$ cat src/rtl/rc_cycle_counter.sv
// Saturating up-counter with synchronous clear and count enable.
// Clear has priority over enable; the count sticks at all-ones.
module rc_cycle_counter #(
    parameter int W = 16
) (
    input  logic         clk,
    input  logic         reset,
    input  logic         clr,
    input  logic         en,
    output logic [W-1:0] count
);

    // Count up while enabled, never wrapping past all-ones.
    always_ff @(posedge clk or negedge reset) begin
        if (!reset)
            count <= '0;
        else if (clr)
            count <= '0;
        else if (en && (count != '1))
            count <= count + W'(1);
    end

endmodule

$ cat config.mk
export PLATFORM = asap7
export DESIGN_NAME = rc_cycle_counter
export DESIGN_NICKNAME = d
export VERILOG_FILES = /design/src/rtl/rc_cycle_counter.sv
export SDC_FILE = /design/constraint.sdc
export NUM_CORES = 1
export LEC_CHECK = 0
export BUFFER_PORTS_ARGS = -buffer_cell BUFx4_ASAP7_75t_R
export CAP_MARGIN = 10
export CORE_MARGIN = 1.2
export CORE_UTILIZATION = 30
export CORNER = WC
export CTS_CLUSTER_DIAMETER = 25
export CTS_CLUSTER_SIZE = 20
export DETAILED_ROUTE_END_ITERATION = 10
export GPL_ROUTABILITY_DRIVEN = 0
export GPL_TIMING_DRIVEN = 0
export PLACE_DENSITY = 0.62
export SETUP_SLACK_MARGIN = 15.0
export SYNTH_ARGS = -nofsm -noshare
export SYNTH_HDL_FRONTEND = slang
export SYNTH_SLANG_ARGS = --single-unit
$ cat constraint.sdc
# times in ps, capacitances in fF
create_clock -name clk -period 550 [get_ports clk]
set_input_delay 0 -clock clk [delete_from_list [all_inputs] [get_ports clk]]
set_output_delay 0 -clock clk [all_outputs]
set_load 2 [all_outputs]
# Word-level counts from Yosys, hierarchy flattened
# Index checks and enable logic that the tools add are counted.
# word_totals
register_bits	16
inputBits	4
out_inout_bits	16
word_cells	7
# classes
add_sub_neg	1
eq_ne	1
n_mux	2
n_reduce_logical	2
# ops
op	count
2-to-1 mux 16 bit	2
adder 16 x 1 -> 16 bit (second input constant)	1
inequality test 16 bit (second input constant)	1
nonzero test 2 bit	1
logical AND 1 bit	1

# Logic depth before layout (Yosys ltp)
# Gate-level depths: netlist of run 1.
# depth
ltp_word	4
depth_mapped	7
depth_no_buf	5

# Worst setup path after synthesis of run 1
# No wires, ideal clock.
# synth_path
kind	reg2reg
start	register count[0]
end	register count[13]
setup_time_ps	35.6
t_arrival_ps	387.1
required_time_ps	514.4
slack_ps	127.4
path_stages_with_launch	7
n_path_buf	1
period_less_slack_ps	422.6
path_cell_list	DFFASRHQNx1 BUFx6f OR4x1 OR3x1 OR4x1 NAND2x1 AND3x1
# synth_via
elab_chain_len	3
elab_cells_between_ends	6
classes_between	1 x add/sub; 1 x eq/ne; 2 x mux; 2 x reduce/logical
# synth_rtl
element	line	text
start: declaration	10	output logic [W-1:0] count
start signal: assignment	20	count <= count + W'(1);
adder 16 x 1 -> 16 bit / inequality test 16 bit (equally long branches)	20, 19	
2-to-1 mux 16 bit / logical AND 1 bit (equally long branches)	19	else if (en && (count != '1))
2-to-1 mux 16 bit / nonzero test 2 bit (equally long branches)	n/a	
# Parallel ways exist; a longest one is shown, timed or not. The select of a mux whose other input is x is not followed.
# A chain may end at the register's enable or synchronous reset.

# Worst setup path in the final report of run 1
# Same ends and word-level chain as after synthesis.

==> results_dict.tcl, run 1 <==
set metrics [dict create \
    power.density_mw_per_mm2 2198 \
    ys_seq_elements 16 \
    peakVddDrop_mv 0.9010 \
    wirelength_um 252 \
    path_delay_family "simple AND/OR/NAND/NOR gates" \
    start_util_pct 31.97 \
    power.leakage_nw 215.2 \
    die_area_um2 79.58 \
    setup_tns_ps 0 \
    reg2reg_from "count[0]$_DFFE_PN0P_" \
    crit_buf_inv 1 \
    r2r-end "count[13]$_DFFE_PN0P_" \
    crit_slowest_cell "DFFASRHQNx1" \
    io_pins 20 \
    final_area_um2 17.60 \
    min_period_over_period_pct 80.77 \
    critPathMaxFanout 7 \
    r2r_setup_slack_ps 106 \
    drive_gt1_share_pct 31.65 \
    critPathCapture "count[13]$_DFFE_PN0P_" \
    m2_length_um 104 \
    hold_violations 0 \
    setup_violations 0 \
    postSynthCellCount 94 \
    hp-class "in2async" \
    postPlaceCellArea_um2 16.69 \
    finalCriticalPeriod_ps 444.2 \
    via_per_inst 5.216 \
    arrival_ps 489 \
    report.final.slew_viol_count 0 \
    rsz0062_at_grt "false" \
    fp.dieW_um 8.921 \
    synth_warnings 1 \
    rr_worst_depth 6 \
    fin_util_pct 44.10 \
    n_antenna_cell 0 \
    start_kind "register" \
    vias 965 \
    wl_m3_um 119 \
    grt_start_max_net_pins 17 \
    crit_type "reg2reg" \
    p_sw_uw 12.01 \
    die_h_um 8.921 \
    clock_sinks 16 \
    layout.cells.non_filler 185 \
    syn_area_um2 12.76 \
    wl_per_cell_um 1.362 \
    grt_first_pass_wirelength_um 429 \
    max_freq_mhz 2251 \
    cts_tree "built" \
    cts-buffers-inserted 3 \
    dpl.cell_count 174 \
    largest_register_ffs 16 \
    endpoint_kind "register" \
    synth_cell_types 23 \
    grt_pass1_vias 940 \
    yosysSeqAreaShare_pct 47.54 \
    grt_overflow 0 \
    crit_cells 6 \
    finClkSkew_ps 5.543 \
    crit_required_ps 595 \
    regMostFlops "count" \
    slew_headroom_pct 64.98 \
    slowest_delay_ps 100 \
    outcome "finished clean" \
    nNetsFinal 144 \
    grt_use_total_pct 4.253 \
    coreArea_um2 39.91 \
    clock_latency_ps 65 \
    drt_iter0_drc 10 \
    rows 23 \
    m4_length_um 22 \
    p_seq_share_pct 40.1 \
    path_clk_slew_ps 46 \
    drv_cap 0 \
    hpwl_um 193.6 \
    area_growth_pct 37.94 \
    firstDrtPassIters 2 \
    fillCellCount 228 \
    internal_power_uw 26.45 \
    io_buffers 19 \
    reg.largest.list "count: 16 flops" \
    pwr-share-clk_pct 46.4 \
    cpMostUsedCell "OR4x1" \
    avgSynthCellArea_um2 0.1357 \
    tightest_slew_ps 112.1 \
    power_frac_comb_pct 13.5 \
    cp_cell_sequence "BUFx6f -> OR4x1 -> OR3x1 -> OR4x1 -> NAND2x1 -> AND3x1" \
    htreeDepth 1 \
    switching_share_pct 31.05 \
    ant_nets 0 \
    setup.worst_path.start "count[0]$_DFFE_PN0P_" \
    cts_buffer_depth 2 \
    cts_setup_buffers 0 \
    drc 0 \
    clockRootBuffer "BUFx2" \
]
==> layout make-up <==
class	instances	area, um^2	share of cell area [%]
inverters	18	0.7873	4.474
clock buffers	4	0.3937	2.237
multi-input cells	56	5.570	31.65
plain buffers	3	0.2916	1.657
tie cells	16	0.6998	3.977
flip-flops and latches	16	6.065	34.47
repair buffers	26	2.449	13.92
well taps	46	1.341	7.622
==> worst reg2reg max path, delay by kind of cell (launching register included) <==
kind | cells | stage delay [ps]
flip-flops | 1 | 100
buffers and inverters | 1 | 39
AND/OR/NAND/NOR | 5 | 285
==> layout by cell type (no fill, tap or decap) <==
| cell | netlist | final |
|---|---|---|
| AND2x2 | 3 | 3 |
| AND3x1 | 8 | 8 |
| AND3x2 | 1 | 1 |
| AO21x1 | 5 | 5 |
| AOI211x1 | 1 | 1 |
| AOI21x1 | 2 | 2 |
| BUFx2 | 2 | 12 |
| BUFx4 | 0 | 19 |
| BUFx6f | 1 | 1 |
| BUFx8 | 0 | 1 |
| DFFASRHQNx1 | 16 | 16 |
| INVx1 | 18 | 18 |
| NAND2x1 | 7 | 7 |
| NOR2x1 | 2 | 2 |
| NOR2x2 | 1 | 1 |
| OA211x2 | 1 | 1 |
| OA21x2 | 1 | 1 |
| OAI21x1 | 4 | 4 |
| OR2x2 | 2 | 2 |
| OR3x1 | 8 | 8 |
| OR4x1 | 7 | 7 |
| OR4x2 | 1 | 1 |
| TIEHIx1 | 1 | 16 |
| XNOR2x1 | 1 | 1 |
| XNOR2x2 | 1 | 1 |
==> routing by layer <==
layer	track usage, %	part of all wire, %	vias up
M7	0	0	-
M6	0	0	0
M5	1.086	1.6	0
M4	2.033	8.7	7
M3	8.089	47	48
M2	9.564	41	530
M1	-	-	380
==> synth_stat cells <==
library cell	instances	area share (%)
INVx1	18	6.2
NAND2x1	7	4.8
OR2x2	2	1.4
BUFx6f	1	1.1
TIEHIx1	1	0.34
AND3x1	8	5.5
AND3x2	1	0.80
OA211x2	1	0.91
AOI211x1	1	1.4
BUFx2	2	1.1
DFFASRHQNx1	16	48
NOR2x2	1	1.1
AND2x2	3	2.1
XNOR2x2	1	1.3
OAI21x1	4	3.7
OR3x1	8	5.5
XNOR2x1	1	1.4
OA21x2	1	0.80
OR4x2	1	0.91
OR4x1	7	5.6
AO21x1	5	3.4
AOI21x1	2	1.8
NOR2x1	2	1.4
==> worst min-delay path by stage <==
| stage | depth (start not counted) | from | to |
|---|---|---|---|
| after floorplan | 0 | reset | count[0]$_DFFE_PN0P_ |
| after global routing | 4 | reset | count[2]$_DFFE_PN0P_ |
| after global placement | 1 | reset | count[1]$_DFFE_PN0P_ |
| after CTS | 4 | reset | count[2]$_DFFE_PN0P_ |
| after detailed placement | 1 | reset | count[2]$_DFFE_PN0P_ |
| final | 4 | reset | count[1]$_DFFE_PN0P_ |
==> cell families after synthesis <==
family / Yosys count / share of synthesized area [%]
AO/OA/AOI/OAI: 14 / 12.00
flip-flops: 16 / 47.54
XOR/XNOR: 2 / 2.629
buffers and inverters: 21 / 8.457
other: 1 / 0.3429
AND/OR/NAND/NOR: 40 / 29.03
==> metrics by stage <==
stage          setup slack, ps  hold slack [ps]  power [mW]
2_1_floorplan            127.4           -28.25     0.01881
3_3_place_gp             112.3            14.55     0.02062
3_5_place_dp             107.5            14.73     0.02069
4_1_cts                  106.4            14.96     0.03882
5_1_grt                  91.48            16.27     0.04032
6_report                 105.8            15.03     0.03868
==> power by group through the flow <==
stage / Clock (mW) / Sequential (mW) / Combinational (mW)
floorplan: 0 / 0.0160 / 0.00282
global placement: 0 / 0.0160 / 0.00460
detailed placement: 0 / 0.0160 / 0.00466
CTS: 0.0181 / 0.0155 / 0.00523
global route: 0.0192 / 0.0155 / 0.00559
finish: 0.0180 / 0.0155 / 0.00520
==> timing repair <==
action | CTS | global route
endpoints found under the hold margin | 20 | 0
gates resized for setup | 0 | 0
hold buffers | 7 | 0
Power figures use the tool's default switching activity.
==> run 2: changes to the inputs <==
--- a/config.mk
+++ b/config.mk
@@ -5,6 +5,7 @@
 export SDC_FILE = /design/constraint.sdc
 export NUM_CORES = 1
 export LEC_CHECK = 0
+export ABC_AREA = 1
 export BUFFER_PORTS_ARGS = -buffer_cell BUFx4_ASAP7_75t_R
 export CAP_MARGIN = 10
 export CORE_MARGIN = 1.2
@@ -15,7 +16,7 @@
 export DETAILED_ROUTE_END_ITERATION = 10
 export GPL_ROUTABILITY_DRIVEN = 0
 export GPL_TIMING_DRIVEN = 0
-export PLACE_DENSITY = 0.62
+export PLACE_DENSITY = 0.61
 export SETUP_SLACK_MARGIN = 15.0
 export SYNTH_ARGS = -nofsm -noshare
 export SYNTH_HDL_FRONTEND = slang
==> constraint.sdc (replaced) <==
# times in ps, capacitances in fF
create_clock -name clk -period 450 [get_ports clk]
set_input_delay 0 -clock clk [delete_from_list [all_inputs] [get_ports clk]]
set_output_delay 0 -clock clk [all_outputs]
set_load 2 [all_outputs]
==> run 2 against run 1 <==
  * Clock power up 24%
  * Fmax increased by 8.9%
  * Die area rose by 33%
  * Largest cell class is now multi-input combinational cells
  * Critical path depth grew 1
==> results_dict.tcl, run 2 <==
set metrics [dict create \
    outcome "finished clean" \
    nNetsFinal 196 \
    synth_warnings 1 \
    grt_overflow 0 \
    critPathMaxFanout 10 \
    hpwl_um 258.3 \
    power.leakage_nw 284.7 \
    multi_input_area_um2 10.98 \
    htreeDepth 1 \
    finClkSkew_ps 5.047 \
    vias 1209 \
    fp.dieW_um 10.30 \
    layout_common_cells "24 x NAND2x1, 19 x BUFx4, 18 x INVx1, 18 x NOR2x1" \
    cts_tree "built" \
    final_area_um2 23.93 \
    firstDrtPassIters 2 \
    drt_iter0_drc 13 \
    reg.largest.list "count: 16 flops" \
    hold_violations 0 \
    rsz0062_at_grt "false" \
    crit_required_ps 489 \
    ys_top_cells_by_area "DFFASRHQNx1 32%, NAND2x1 11%, NAND2x2 8.6%, NOR2x1 8.4%, OAI21x1 8.1%" \
    ys_seq_elements 16 \
    final_common_cell "NAND2x1" \
    cts-buffers-inserted 3 \
    crit_type "reg2reg" \
    start_kind "register" \
    synth_top_area_cell "DFFASRHQNx1" \
    io_buffers 19 \
    ys_top_cells_by_count "24 x NAND2x1, 18 x INVx1, 18 x NOR2x1, 16 x DFFASRHQNx1, 13 x OAI21x1" \
    wirelength_um 320 \
    largest_register_ffs 16 \
    clockRootBuffer "BUFx2" \
    dpl.cell_count 235 \
    synth.most_common_cell "NAND2x1" \
    drc 0 \
    synth_cell_types 21 \
    synthArstFlopShare_pct 100.0 \
    setup_tns_ps 0 \
    grt_pass1_vias 1177 \
    clock_sinks 16 \
    drv_cap 0 \
    total_power_uw 56.80 \
    setup_violations 0 \
    endpoint_kind "register" \
    io_pins 20 \
    path_clk_slew_ps 48 \
    report.final.slew_viol_count 0 \
    synthDominantCellAreaShare_pct 32.42 \
    grt_use_total_pct 3.825 \
    arrival_ps 447 \
    power.density_mw_per_mm2 2374 \
    die_h_um 10.30 \
    coreArea_um2 59.19 \
    wl_per_cell_um 1.296 \
    hp-class "in2reg" \
    synth_ff_type "DFFASRHQNx1" \
    min_period_over_period_pct 90.63 \
    fillCellCount 341 \
    area_growth_pct 27.90 \
    yosysSeqAreaShare_pct 32.42 \
    peakVddDrop_mv 0.7029 \
    start_util_pct 31.60 \
    rows 28 \
    die_area_um2 106.0 \
    grt_first_pass_wirelength_um 530 \
    regMostFlops "count" \
    postPlaceCellArea_um2 22.93 \
    slew_headroom_pct 65.39 \
    grt_start_max_net_pins 17 \
    max_freq_mhz 2452 \
    postSynthCellCount 145 \
    clock_latency_ps 65 \
    regArea_um2 6.065 \
    via_per_inst 4.895 \
    ant_nets 0 \
    layout.cells.non_filler 247 \
    n_antenna_cell 0 \
    r2r_setup_slack_ps 42 \
    avgSynthCellArea_um2 0.1290 \
    tightest_slew_ps 110.8 \
    syn_area_um2 18.71 \
    drive_gt1_share_pct 35.60 \
    finalCriticalPeriod_ps 407.8 \
    cts_buffer_depth 2 \
]
==> run 2: cell types whose count changed in the layout (fill, tap and decap cells not counted), moves of 2 or more <==
cell / previous run / this run
AND3x1: 8 / 1
AO21x1: 5 / 3
AOI21x1: 2 / 11
INVx2: 0 / 6
NAND2x1: 7 / 24
NAND2x2: 0 / 11
NOR2x1: 2 / 18
NOR2x2: 1 / 5
OAI21x1: 4 / 13
OR3x1: 8 / 2
OR4x1: 7 / 0
XOR2x2: 0 / 5
==> run 2: layout make-up <==
class	count	area share (%)
plain buffers	3	2.011
clock buffers	4	1.645
inverters	24	4.753
multi-input cells	101	45.89
flip-flops and latches	16	25.35
well taps	56	6.825
tie cells	16	2.925
repair buffers	27	10.60
==> run 2: timing repair <==
item	CTS	global route
setup endpoints to repair	1	2
setup buffers	2	1
pin swaps	1	0
gates resized for setup	0	0
hold endpoints to repair	19	0
hold buffers	5	0
==> run 2: cell families (layout without fill, tap and decap cells) <==
| group | Yosys count | in the layout | synth area share, % |
|---|---|---|---|
| AND/OR/NAND/NOR | 68 | 68 | 37.10 |
| AO/OA/AOI/OAI | 28 | 28 | 17.30 |
| buffers and inverters | 27 | 58 | 8.652 |
| flip-flops | 16 | 16 | 32.42 |
| XOR/XNOR | 5 | 5 | 4.287 |
| other | 1 | 16 | 0.2338 |
==> run 2: per-layer routing <==
metal,wire [um],track usage (%),part of all wire (%),vias to the layer above
M2,146,8.630,46,656
M7,0,0,0,-
M4,13,1.153,4.1,11
M3,151,7.525,47,28
M6,0,0,0,0
M5,8,1.234,2.5,0
M1,-,-,-,514
==> run 2: worst paths after layout <==
path	start	cells past startpoint	to
worst max-delay path	count[4]$_DFFE_PN0P_	7	count[12]$_DFFE_PN0P_
worst min-delay path	en	4	count[7]$_DFFE_PN0P_
worst max register to register	count[4]$_DFFE_PN0P_	7	count[12]$_DFFE_PN0P_
worst min register to register	count[5]$_DFFE_PN0P_	3	count[5]$_DFFE_PN0P_
max in group asynchronous	reset	4	count[12]$_DFFE_PN0P_
min in group asynchronous	reset	4	count[8]$_DFFE_PN0P_
==> run 2: critical path, cell delays in order, from the launching register on <==
cell and delay, ps:
DFFASRHQNx1 128, NOR2x1 42, NAND2x1 36, NOR2x2 36, NAND2x1 37, AOI21x1 32, BUFx6f 45, OAI21x1 22
==> run 2: power by group <==
group / switching, mW / total, mW / leakage, nW / internal, mW
clock network: 0.0112 / 0.0224 / 6.13 / 0.0112
registers: 0.00106 / 0.0209 / 29.7 / 0.0198
logic: 0.00759 / 0.0135 / 249 / 0.00569
total: 0.0198 / 0.0568 / 285 / 0.0367
==> run 2: stage by stage <==
stage,setup slack [ps],hold WS (ps),utilization (%)
3_3_place_gp,9.486,15.03,38.74
3_5_place_dp,8.834,15.20,38.74
4_1_cts,30.63,7.604,40.30
2_1_floorplan,44.20,-28.25,-
6_report,42.18,8.322,40.42
5_1_grt,19.55,10.85,40.42
==> run 3: changes to the inputs <==
--- a/config.mk
+++ b/config.mk
@@ -8,7 +8,7 @@
 export ABC_AREA = 1
 export BUFFER_PORTS_ARGS = -buffer_cell BUFx4_ASAP7_75t_R
 export CAP_MARGIN = 10
-export CORE_MARGIN = 1.2
+export CORE_MARGIN = 1
 export CORE_UTILIZATION = 30
 export CORNER = WC
 export CTS_CLUSTER_DIAMETER = 25
==> run 3 against run 2 <==
  * First-iteration DRC count increased by 100%
  * Flip-flop and latch count did not move
  * Count of clock-buffer cells in the layout did not move
  * Non-clock buffer count down 1
  * Worst setup slack worse by 10 ps
  * Clock power about the same
  * Wire length is 1.9% lower
  * Clock skew up 0.66 ps
  * Critical path depth stayed put
  * Cell count decreased by 0.40%
  * Combinational power is essentially flat
  * Cell area unchanged
==> results_dict.tcl, run 3 (synthesized netlist as in run 2, its figures left out) <==
set metrics [dict create \
    whs_ps 7.569 \
    cts_buffer_depth 2 \
    setup_tns_ps 0 \
    wl_m3_um 153 \
    power.leakage_nw 285.6 \
    grt_pass1_vias 1249 \
    finalCriticalPeriod_ps 417.9 \
    htreeDepth 1 \
    crit_buf_inv 1 \
    hpwl_um 254.2 \
    slowest_delay_ps 121 \
    start_kind "register" \
    path_clk_slew_ps 48 \
    setup_violations 0 \
    drc 0 \
    nNetsFinal 195 \
    holdPathEnd "count[7]$_DFFE_PN0P_" \
    hold_violations 0 \
    reg.largest.list "count: 16 flops" \
    critPathMaxFanout 10 \
    hp-class "in2reg" \
    regMostFlops "count" \
    crit_slowest_cell "DFFASRHQNx1" \
    grt_overflow 0 \
    via_per_inst 5.033 \
    drv_cap 0 \
    n_antenna_cell 0 \
    m2_length_um 134 \
    endpoint_kind "register" \
    layout_common_cells "24 x NAND2x1, 19 x BUFx4, 18 x INVx1, 18 x NOR2x1" \
    final_common_cell "NAND2x1" \
    grt_first_pass_wirelength_um 546 \
    arrival_ps 457 \
    m4_length_um 15 \
    drt_iter0_drc 26 \
    clock_sinks 16 \
    outcome "finished clean" \
    clockRootBuffer "BUFx2" \
    reg2reg_from "count[0]$_DFFE_PN0P_" \
    die_area_um2 97.93 \
    rows 28 \
    grt_start_max_net_pins 17 \
    report.final.slew_viol_count 0 \
    largest_register_ffs 16 \
    cts_resized 0 \
    drive_gt1_share_pct 35.26 \
    area_growth_pct 27.90 \
    coreArea_um2 59.19 \
    cpMostUsedCell "NOR2x2" \
    power.density_mw_per_mm2 2368 \
    ant_nets 0 \
    cts-buffers-inserted 3 \
    rr_worst_depth 7 \
    tightest_slew_ps 109.7 \
    finClkSkew_ps 5.708 \
    start_util_pct 31.60 \
    io_buffers 19 \
    firstDrtPassIters 2 \
    grt_use_total_pct 4.323 \
    r2r-end "count[12]$_DFFE_PN0P_" \
    crit_type "reg2reg" \
    r2r_setup_slack_ps 32 \
    path_delay_family "simple AND/OR/NAND/NOR gates" \
    crit_required_ps 489 \
    min_period_over_period_pct 92.86 \
    cp_cell_sequence "NOR2x2 -> NAND2x2 -> NOR2x2 -> NAND2x1 -> AOI21x1 -> BUFx6f -> OAI21x1" \
    die_h_um 9.896 \
    rsz0062_at_grt "false" \
    max_freq_mhz 2393 \
    slew_headroom_pct 65.72 \
    min_from "en" \
    peakVddDrop_mv 0.7382 \
    wirelength_um 314 \
    holdPathStages 4 \
    wl_per_cell_um 1.276 \
    fp.dieW_um 9.896 \
    vias 1238 \
    cts_tree "built" \
    io_pins 20 \
    total_power_uw 56.66 \
    clock_latency_ps 66 \
]
## run 3: cell types whose count changed in the layout (fill, tap and decap cells not counted), sizes merged
| cell | delta |
|---|---|
| BUF | -1 |
## run 3: metrics by stage
step           setup slack, ps  instances  instance area (um^2)  util [%]
6_report                 32.12        246                 23.93     40.42
5_1_grt                  15.93        246                 23.93     40.42
4_1_cts                  31.28        246                 23.93     40.42
3_5_place_dp             6.935        235                 22.93     38.74
3_3_place_gp             7.425        235                 22.93     38.74
2_1_floorplan            44.20        160                 19.36         -
## run 3: how the worst max path moves through the flow
stage                         start                    end  cells past startpoint
6_report       count[0]$_DFFE_PN0P_  count[12]$_DFFE_PN0P_                      7
5_1_grt        count[0]$_DFFE_PN0P_  count[12]$_DFFE_PN0P_                      7
4_1_cts        count[0]$_DFFE_PN0P_  count[12]$_DFFE_PN0P_                      7
3_5_place_dp   count[0]$_DFFE_PN0P_   count[4]$_DFFE_PN0P_                      7
3_3_place_gp   count[0]$_DFFE_PN0P_   count[4]$_DFFE_PN0P_                      7
2_1_floorplan  count[0]$_DFFE_PN0P_   count[4]$_DFFE_PN0P_                      7
## run 3: final cells by class
cell class	instances	area (um^2)
clock buffers	4	0.3937
tie cells	16	0.6998
fillers	352	35.27
inverters	24	1.137
flip-flops and latches	16	6.065
plain buffers	3	0.4811
multi-input cells	101	10.98
well taps	56	1.633
repair buffers	26	2.537
## run 3: what timing repair did
action                                  CTS  global route
hold buffers                              5             0
setup buffers                             2             0
endpoints found under the setup margin    1             0
hold endpoints to repair                 18             0
## run 3: worst register-to-register path: stages (launching register included)
cell	delay, ps
DFFASRHQNx1	121
NOR2x2	45
NAND2x2	43
NOR2x2	42
NAND2x1	37
AOI21x1	32
BUFx6f	45
OAI21x1	25
## run 3: metal layers
| layer | share of wire (%) | global-route usage [%] |
|---|---|---|
| M2 | 43 | 9.820 |
| M3 | 49 | 8.254 |
| M4 | 4.8 | 1.530 |
| M5 | 3.5 | 1.550 |
| M6 | 0 | 0 |
| M7 | 0 | 0 |
## run 3: where the power goes
group | internal [mW] | switching, mW
logic | 0.00567 | 0.00742
clock network | 0.0112 | 0.0111
registers | 0.0198 | 0.00119
total | 0.0366 | 0.0197
